$ cat config.mk
export PLATFORM = ihp-sg13g2
export DESIGN_NAME = rs_age_issue_scheduler
export DESIGN_NICKNAME = d
export VERILOG_FILES = /design/src/rtl/rs_age_issue_scheduler.sv
export SDC_FILE = /design/constraint.sdc
export NUM_CORES = 2
export LEC_CHECK = 0
export ABC_AREA = 0
export BUFFER_PORTS_ARGS = -buffer_cell sg13g2_buf_2
export CAP_MARGIN = 20
export CORE_MARGIN = 20
export CORE_UTILIZATION = 60
export DETAILED_ROUTE_END_ITERATION = 16
export GPL_TIMING_DRIVEN = 0
export MAX_ROUTING_LAYER = Metal4
export PLACE_DENSITY = 0.82
export SYNTH_ARGS = -nofsm -noshare
export SYNTH_HDL_FRONTEND = slang
export SYNTH_SLANG_ARGS = --single-unit
export TNS_END_PERCENT = 10
$ cat constraint.sdc
create_clock -name clock -period 10.6 [get_ports clock]
set_clock_uncertainty 0.15 [all_clocks]
set_input_delay 0 -clock clock [delete_from_list [all_inputs] [get_ports clock]]
set_output_delay 0 -clock clock [all_outputs]
set_load 0.05 [all_outputs]
$ cat src/rtl/rs_age_issue_scheduler.sv
// Age-matrix issue scheduler for the reservation station: picks up to WAYS ready
// entries per cycle, oldest first, and binds them densely to the non-busy ALU lanes.
module rs_age_issue_scheduler #(
  parameter int WAYS = 3,
  parameter int RS   = 16,
  localparam int IW  = $clog2(RS),
  localparam int LW  = (WAYS > 1) ? $clog2(WAYS) : 1
) (
  input  logic                 clock,
  input  logic                 reset,
  input  logic [RS-1:0]        alloc_en,
  input  logic [RS*LW-1:0]     alloc_lane,
  input  logic [RS-1:0]        ready,
  input  logic [WAYS-1:0]      fu_busy,
  input  logic                 flush,
  output logic [WAYS-1:0]      issue_valid,
  output logic [WAYS*IW-1:0]   issue_idx,
  output logic [RS-1:0]        issue_gnt,
  output logic [IW:0]          num_free,
  output logic                 alloc_err
);

  logic [RS-1:0] entry_valid;
  logic [RS-1:0] age     [RS];
  logic [RS-1:0] age_nxt [RS];
  logic [RS-1:0] cand;
  logic [RS-1:0] new_occ;
  logic [IW:0]   rank     [RS];
  logic [IW:0]   lane_ord [WAYS];
  logic [IW:0]   free_cnt;
  logic [IW:0]   num_free_nxt;
  logic [LW-1:0] lane_of  [RS];
  logic          dup_lane;
  logic          err_now;

  function automatic logic [IW:0] popcnt(input logic [RS-1:0] v);
    logic [IW:0] n;
    n = '0;
    for (int i = 0; i < RS; i++) n = n + (IW+1)'(v[i]);
    return n;
  endfunction

  // rank(i) = number of older candidates; it is the candidate's slot among the free lanes
  always_comb begin
    cand = entry_valid & ready & ~{RS{flush | reset}};
    for (int i = 0; i < RS; i++) begin
      rank[i] = '0;
      for (int j = 0; j < RS; j++) rank[i] = rank[i] + (IW+1)'(cand[j] & age[j][i]);
    end
  end

  always_comb begin
    free_cnt = '0;
    for (int k = 0; k < WAYS; k++) begin
      lane_ord[k] = free_cnt;
      if (!fu_busy[k]) free_cnt = free_cnt + 1'b1;
    end
  end

  always_comb begin
    issue_valid = '0;
    issue_idx   = '0;
    issue_gnt   = '0;
    for (int i = 0; i < RS; i++)
      if (cand[i] && (rank[i] < free_cnt)) issue_gnt[i] = 1'b1;
    for (int k = 0; k < WAYS; k++) begin
      if (!fu_busy[k]) begin
        for (int i = 0; i < RS; i++) begin
          if (cand[i] && (rank[i] == lane_ord[k])) begin
            issue_valid[k]          = 1'b1;
            issue_idx[k*IW +: IW]   = IW'(i);
          end
        end
      end
    end
  end

  always_comb begin
    dup_lane = 1'b0;
    for (int i = 0; i < RS; i++) lane_of[i] = alloc_lane[i*LW +: LW];
    for (int i = 0; i < RS; i++)
      for (int j = i + 1; j < RS; j++)
        if (alloc_en[i] && alloc_en[j] && (lane_of[i] == lane_of[j])) dup_lane = 1'b1;
    err_now = dup_lane | (|(alloc_en & entry_valid));
  end

  // Re-allocating an entry that stays live does not consume a slot, so the count tracks occupancy
  always_comb begin
    new_occ      = alloc_en & ~(entry_valid & ~issue_gnt);
    num_free_nxt = num_free - popcnt(new_occ) + popcnt(issue_gnt);
  end

  always_comb begin
    age_nxt = age;
    for (int r = 0; r < RS; r++) begin
      for (int c = 0; c < RS; c++) begin
        if (r == c)              age_nxt[r][c] = 1'b0;
        else if (alloc_en[r])    age_nxt[r][c] = alloc_en[c] && (lane_of[r] < lane_of[c]);
        else if (alloc_en[c])    age_nxt[r][c] = entry_valid[r] && !issue_gnt[r];
        else if (issue_gnt[r] || issue_gnt[c]) age_nxt[r][c] = 1'b0;
        else                     age_nxt[r][c] = age[r][c];
      end
    end
  end

  // State update: flush empties everything but leaves the sticky error alone
  always_ff @(posedge clock) begin
    if (reset) begin
      entry_valid <= '0;
      num_free    <= (IW+1)'(RS);
      alloc_err   <= 1'b0;
      for (int r = 0; r < RS; r++) age[r] <= '0;
    end else begin
      if (err_now) alloc_err <= 1'b1;
      if (flush) begin
        entry_valid <= '0;
        num_free    <= (IW+1)'(RS);
        for (int r = 0; r < RS; r++) age[r] <= '0;
      end else begin
        entry_valid <= (entry_valid & ~issue_gnt) | alloc_en;
        num_free    <= num_free_nxt;
        for (int r = 0; r < RS; r++) age[r] <= age_nxt[r];
      end
    end
  end

  always_ff @(posedge clock) begin
    if (!reset) assert (num_free == ((IW+1)'(RS) - popcnt(entry_valid)));
  end

endmodule

---- Word level (Yosys, flattened, before mapping) ----
Cells that the tools add are included.
cells by class
  reductions and logical operators ........ 834
  order comparisons ....................... 256
  multiplexer cells ....................... 838
  add/subtract/negate cells ............... 274
  equal/unequal tests ..................... 152
  bitwise logic cells ..................... 267
operators by type and width
  operator               number
  $add A5 B1 Y5          198
  $mux W1                791
  $logic_and A1 B1 Y1    560
  $lt A2 B2 Y1           240
  $reduce_bool A3 Y1     120
  $and A1 B1 Y1          256
  $eq A2 B2 Y1           120
  $mux W4                45
  $eq A5 B5 Y1           32
  $logic_or A1 B1 Y1     120
  $add A4 B1 Y5          18
  $and A16 B16 Y16       5
  $logic_not A5 Y1       16
  $lt A5 B5 Y1           16
  $add A3 B1 Y4          18
  $add A2 B1 Y3          18
  $not A16 Y16           3
  $add A1 B1 Y2          18
  $logic_not A1 Y1       16
  $or A16 B16 Y16        1
  $reduce_or A16 Y1      1
  $add A5 B1 Y5 const B  2
  $mux W5                2
  $add A5 B5 Y5          1
  3 further kinds        4
word-level totals
  bits of input ports ..................... 70
  logic and storage cells ................. 2,880
  output and inout port bits .............. 37
  register bits ........................... 278

---- Logic depth before layout (Yosys ltp) ----
  depth after elaboration ................. 123
  mapped depth ............................ 39
  depth with buffers taken out ............ 25

---- Worst setup path after synthesis ----
Ideal clock, no wire load.
  kind .................................... flip-flop to flip-flop
  start ................................... register entry_valid[3]
  end ..................................... register num_free[4]
  required time ........................... 10,333 ps
  arrival ................................. 4,237 ps
  path slack .............................. 6,096 ps
  setup time .............................. 117 ps
  path buffers ............................ 9
  period minus slack after synthesis ...... 4,504 ps
  cell stages (with the launch flop) ...... 34
  cells stage by stage .................... dfrbpq_1 -> buf_2 -> and2_1 -> buf_4 -> nand3_1 -> xor2_1 -> xor2_1 -> xnor2_1 -> xnor2_1 -> buf_1 -> mux2_1 -> or4_1 -> buf_1 -> a21o_1 -> a221oi_1 -> buf_1 -> nand2_1 -> buf_4 -> inv_1 -> xnor2_1 -> a221oi_1 -> or4_1 -> buf_4 -> xnor2_1 -> buf_2 -> xor2_1 -> nand4_1 -> nand4_1 -> xnor2_1 -> a221oi_1 -> or2_1 -> buf_4 -> or4_1 -> and3_1
on the way
  elaborated cells between the ends (all ways) .. 310
  those cells by class .................... 240 x add/sub; 16 x order compare; 16 x mux; 22 x bitwise; 16 x reduce/logical
RTL lines
  what                               line  RTL
  start, declared                    23    logic [RS-1:0] entry_valid;
  start signal, assigned             120   entry_valid <= (entry_valid & ~issue_gnt) | alloc_en;
  $and A16 B16 Y16 (*) (2 in a row)  45    cand = entry_valid & ready & ~{RS{flush | reset}};
  $and A1 B1 Y1 (*)                  48    for (int j = 0; j < RS; j++) rank[i] = rank[i] + (IW+1)'(cand[j] & age[j][i]);
  $add A3 B1 Y4 (*)                  48
  $add A4 B1 Y5 (*)                  48
  $add A5 B1 Y5 (*) (11 in a row)    48
  $lt A5 B5 Y1 (*)                   65    if (cand[i] && (rank[i] < free_cnt)) issue_gnt[i] = 1'b1;
  $logic_and A1 B1 Y1 (*)            65
  $mux W1 (*)                        65
  via issue_gnt[7]                   18    output logic [RS-1:0] issue_gnt,
  $not A16 Y16                       89    new_occ = alloc_en & ~(entry_valid & ~issue_gnt);
  $and A16 B16 Y16                   89
  $not A16 Y16                       89
  $and A16 B16 Y16                   89
  $add A5 B1 Y5 (9 in a row)         39    for (int i = 0; i < RS; i++) n = n + (IW+1)'(v[i]);
  $sub A5 B5 Y5                      90    num_free_nxt = num_free - popcnt(new_occ) + popcnt(issue_gnt);
  $add A5 B5 Y5 (*)                  90
  end signal, assigned               110   num_free <= (IW+1)'(RS);
  end signal, assigned               117   num_free <= (IW+1)'(RS);
  end signal, assigned               121   num_free <= num_free_nxt;
  end, declared                      19    output logic [IW:0] num_free,
The timed path passes the listed nets; every way through them passes the cells marked *.
A chain may end at the register's enable or synchronous reset.

---- Final worst setup path ----
  start ................................... input port reset
  end ..................................... register num_free[4]
on the way
  cells in the longest elaborated chain, start to end .. 43
  elaborated cells between the ends (all ways) .. 584
  those cells by class .................... 272 x add/sub; 16 x order compare; 16 x mux; 263 x bitwise; 17 x reduce/logical
ends and longest elaborated chain
  what                         line  RTL
  start, declared              10    input logic reset,
  $or A1 B1 Y1                 45
  $not A16 Y16                 45
  $and A16 B16 Y16             45
  $and A1 B1 Y1                48
  $add A1 B1 Y2                48
  $add A2 B1 Y3                48
  $add A3 B1 Y4                48
  $add A4 B1 Y5                48
  (+17 left out)               -
  $and A16 B16 Y16             89
  $add A1 B1 Y2                39
  $add A2 B1 Y3                39
  $add A3 B1 Y4                39
  $add A4 B1 Y5                39
  $add A5 B1 Y5 (11 in a row)  39
  $sub A5 B5 Y5                90
  $add A5 B5 Y5                90
Parallel ways exist; a longest one is shown, timed or not.

==> impl_results.md <==
* Status: finished with violations
* Violated checks: design-rule violations
* Most common cell after layout, fill and taps aside: buf_1
* Fmax at 121.7 MHz
* CTS sink count at 262
* Internal Power at 2336 uW
* Routed Metal2 length at 92,650 um
* Post-CTS Hold Buffers at 5
* TNS Setup at 0 ns
* # Post-CTS Setup Buffers at 0
* Max-fanout violation count at 0
* Iter 0 DRT Violations at 10,740
* Flop pwr share at 42.0%
* Final Wtd Congestion at 1.058
* Rows at 84
* Final setup fails at 0
* Req. time, crit path at 10.66 ns
* Worst setup SP type: primary input
* Area growth, synth to finish at 12.42%
* Mapped Area at 62,070 um^2
* Fill count at 5,527
* Well Taps at 0
* Proportion of layout cells with a drive suffix above 1 at 4.107%
* Fin area at 69,790 um^2
* #FFs+latches synth at 262
* Relative slew slack at 66.56%
* Clock slew seen by the registers of the worst setup and hold paths at 0.03 ns
* Antenna Nets Post-Route at 0
* Initial Utilization at 60.88%
* CTS buffer count at 42
* Post-DR wirelength/cell at 48.21 um
* DRC at 259
* Final Max Slew Viols at 0
* Power Total at 3351 uW
* Sequential element share of the synthesized area at 20.68%
* Root Buffer Master: buf_16
* Yosys warns at 1
* Largest net degree at the start of global routing at 9
* Tightest Pin Transition at 0.8385 ns
* Crit path kind: in -> reg
* Worst-path maximum fanout at 8
* Worst hold slack at 0.04685 ns
* Routed length on Metal4 at 74,050 um
* Worst Setup End Kind: flip-flop
* Minimum clock period at 8.214 ns
* Most frequent cells in the layout: 1,022 x buf_1, 559 x o21ai_1, 541 x nand3_1, 524 x nand2_1, 452 x a21oi_1
* Fin. Hold Viols at 0
* Boundary Pins at 107
* DRT Pass-1 Iters at 17
* MaxCap Viol Count at 0
* Switching part of the total at 30.24%
* Vias in the first global route at 43,130
* Post_cts resized at 0
* Post-placement cell area at 67,460 um^2
* Worst-Skew Late Latency at 0.34 ns
* Die Area at 130,800 um^2
* Fin cells at 6,187
* Width of the die at 361.6 um
* # port buffers at 58
* Clock Power Share at 30.4%
* Crit-path max cell delay at 0.47 ns
* Most used cell, CP: buf_1
* Worst vdd ir at 2.172 mV
* Global route total overflow at 0
* CTS Buffer Depth at 3
* CP arrival at 8.28 ns
* H-tree levels at 3
* Fin crit share at 77.49%
* Yosys cell types at 36
* Min-Delay Path Class: in -> reg
* Initial antenna violation count at 0
* Fin nets at 6,249
* Psw at 1013 uW
* Cells after DPL at 6,130
* GR Util All Layers at 39.04%
* Final HPWL DP at 245,600 um
* Max stage delay cell, worst path: o21ai_1
* CTS tree: done
* Syn Area/Cell at 11.49 um^2
* Via Count at 50,100
* DRT Wirelength at 298,300 um
* Wire length on Metal3 at 131,600 um
* Gate power share at 27.6%
* Total core area at 102,000 um^2
* P_leak at 2.311 uW
* RSZ-0062 raised after global routing: false
* P per Cell Area at 48.02 nW/um^2
* First-pass GRT wire length at 396,100 um
* Cell count after synthesis at 5,402
* Post-DR vias/cell at 8.097
* Die Ht at 361.6 um
## routing by layer
layer / global-route usage, % / vias up / share of wire, %
Metal4: 12.93 / 0 / 25
Metal5: - / - / 0
Metal2: 57.32 / 22770 / 31
Metal3: 45.28 / 7285 / 44
Metal1: - / 20040 / -
## cell families after synthesis
logic type / Yosys count / share of synthesized area (%)
buffers and inverters: 870 / 10.88
AO/OA/AOI/OAI: 1380 / 21.94
flip-flops: 262 / 20.68
multiplexers: 77 / 2.251
AND/OR/NAND/NOR: 2279 / 31.77
XOR/XNOR: 533 / 12.46
other: 1 / 0.01169
## worst paths after layout
check	from	end	slack (ns)	cells after the start
worst min register to register	age[241]	age[241]	0.16	2
worst max register to register	entry_valid[0]	num_free[4]	3.97	37
worst max-delay path	reset	num_free[4]	2.39	44
worst min-delay path	alloc_en[13]	age[109]	0.05	4
## metrics by stage
step           util (%)  setup slack [ns]
2_1_floorplan         -             6.096
3_3_place_gp      63.25             5.060
3_5_place_dp      66.16             2.950
4_1_cts           68.43             2.890
5_1_grt           68.43             2.434
6_report          68.44             2.386
## critical path, delay by kind of cell
kind                      cells  cell delay, ns
buffers and inverters        24            5.09
and+or+nand+nor               8            0.93
AOI/OAI and AO/OA             5            1.10
muxes                         1            0.15
xor gates and xnor gates      6            0.84
## area by class of cell
cell class / instances / area [um^2] / area share (%)
antenna: 2 / 10.89 / 0.01560
buffer: 746 / 6075 / 8.705
clock buffer: 49 / 2223 / 3.185
clock inverter: 1 / 7.258 / 0.01040
inverter: 124 / 678.6 / 0.9724
multi-input combinational: 4269 / 42480 / 60.87
sequential: 262 / 12840 / 18.39
tie: 262 / 1901 / 2.725
timing repair buffer: 472 / 3576 / 5.125
## power groups by stage
stage / Clock (uW) / Combinational [uW] / Sequential (uW)
floorplan: 0 / 523 / 1410
global placement: 0 / 770 / 1420
detailed placement: 0 / 836 / 1420
CTS: 991 / 841 / 1410
global route: 1020 / 935 / 1410
finish: 1020 / 925 / 1410
## registers in the layout, summed over array words and instances (netlist names)
signal	count
age	240
num_free	5
entry_valid	16
alloc_err	1
## cells in the mapped netlist, drive strengths merged
library cell    n  area share, %
a21o          102            2.1
a21oi         458            6.7
a221oi         63            1.5
a22oi         198            3.5
and2          150            2.2
and3           31           0.63
and4           23           0.54
buf           746            9.8
dfrbpq        262             21
inv           124            1.1
mux2           77            2.3
nand2         524            6.1
nand2b        124            1.8
nand3         541            7.9
nand3b         12           0.25
nand4         150            2.6
nor2          442            5.2
nor2b          49           0.72
nor3           98            1.4
nor4           58            1.1
o21ai         559            8.2
or2            53           0.77
or3            15           0.31
or4             9           0.21
tiehi           1          0.012
xnor2         400            9.4
xor2          133            3.1
Power figures use the tool's default switching activity.
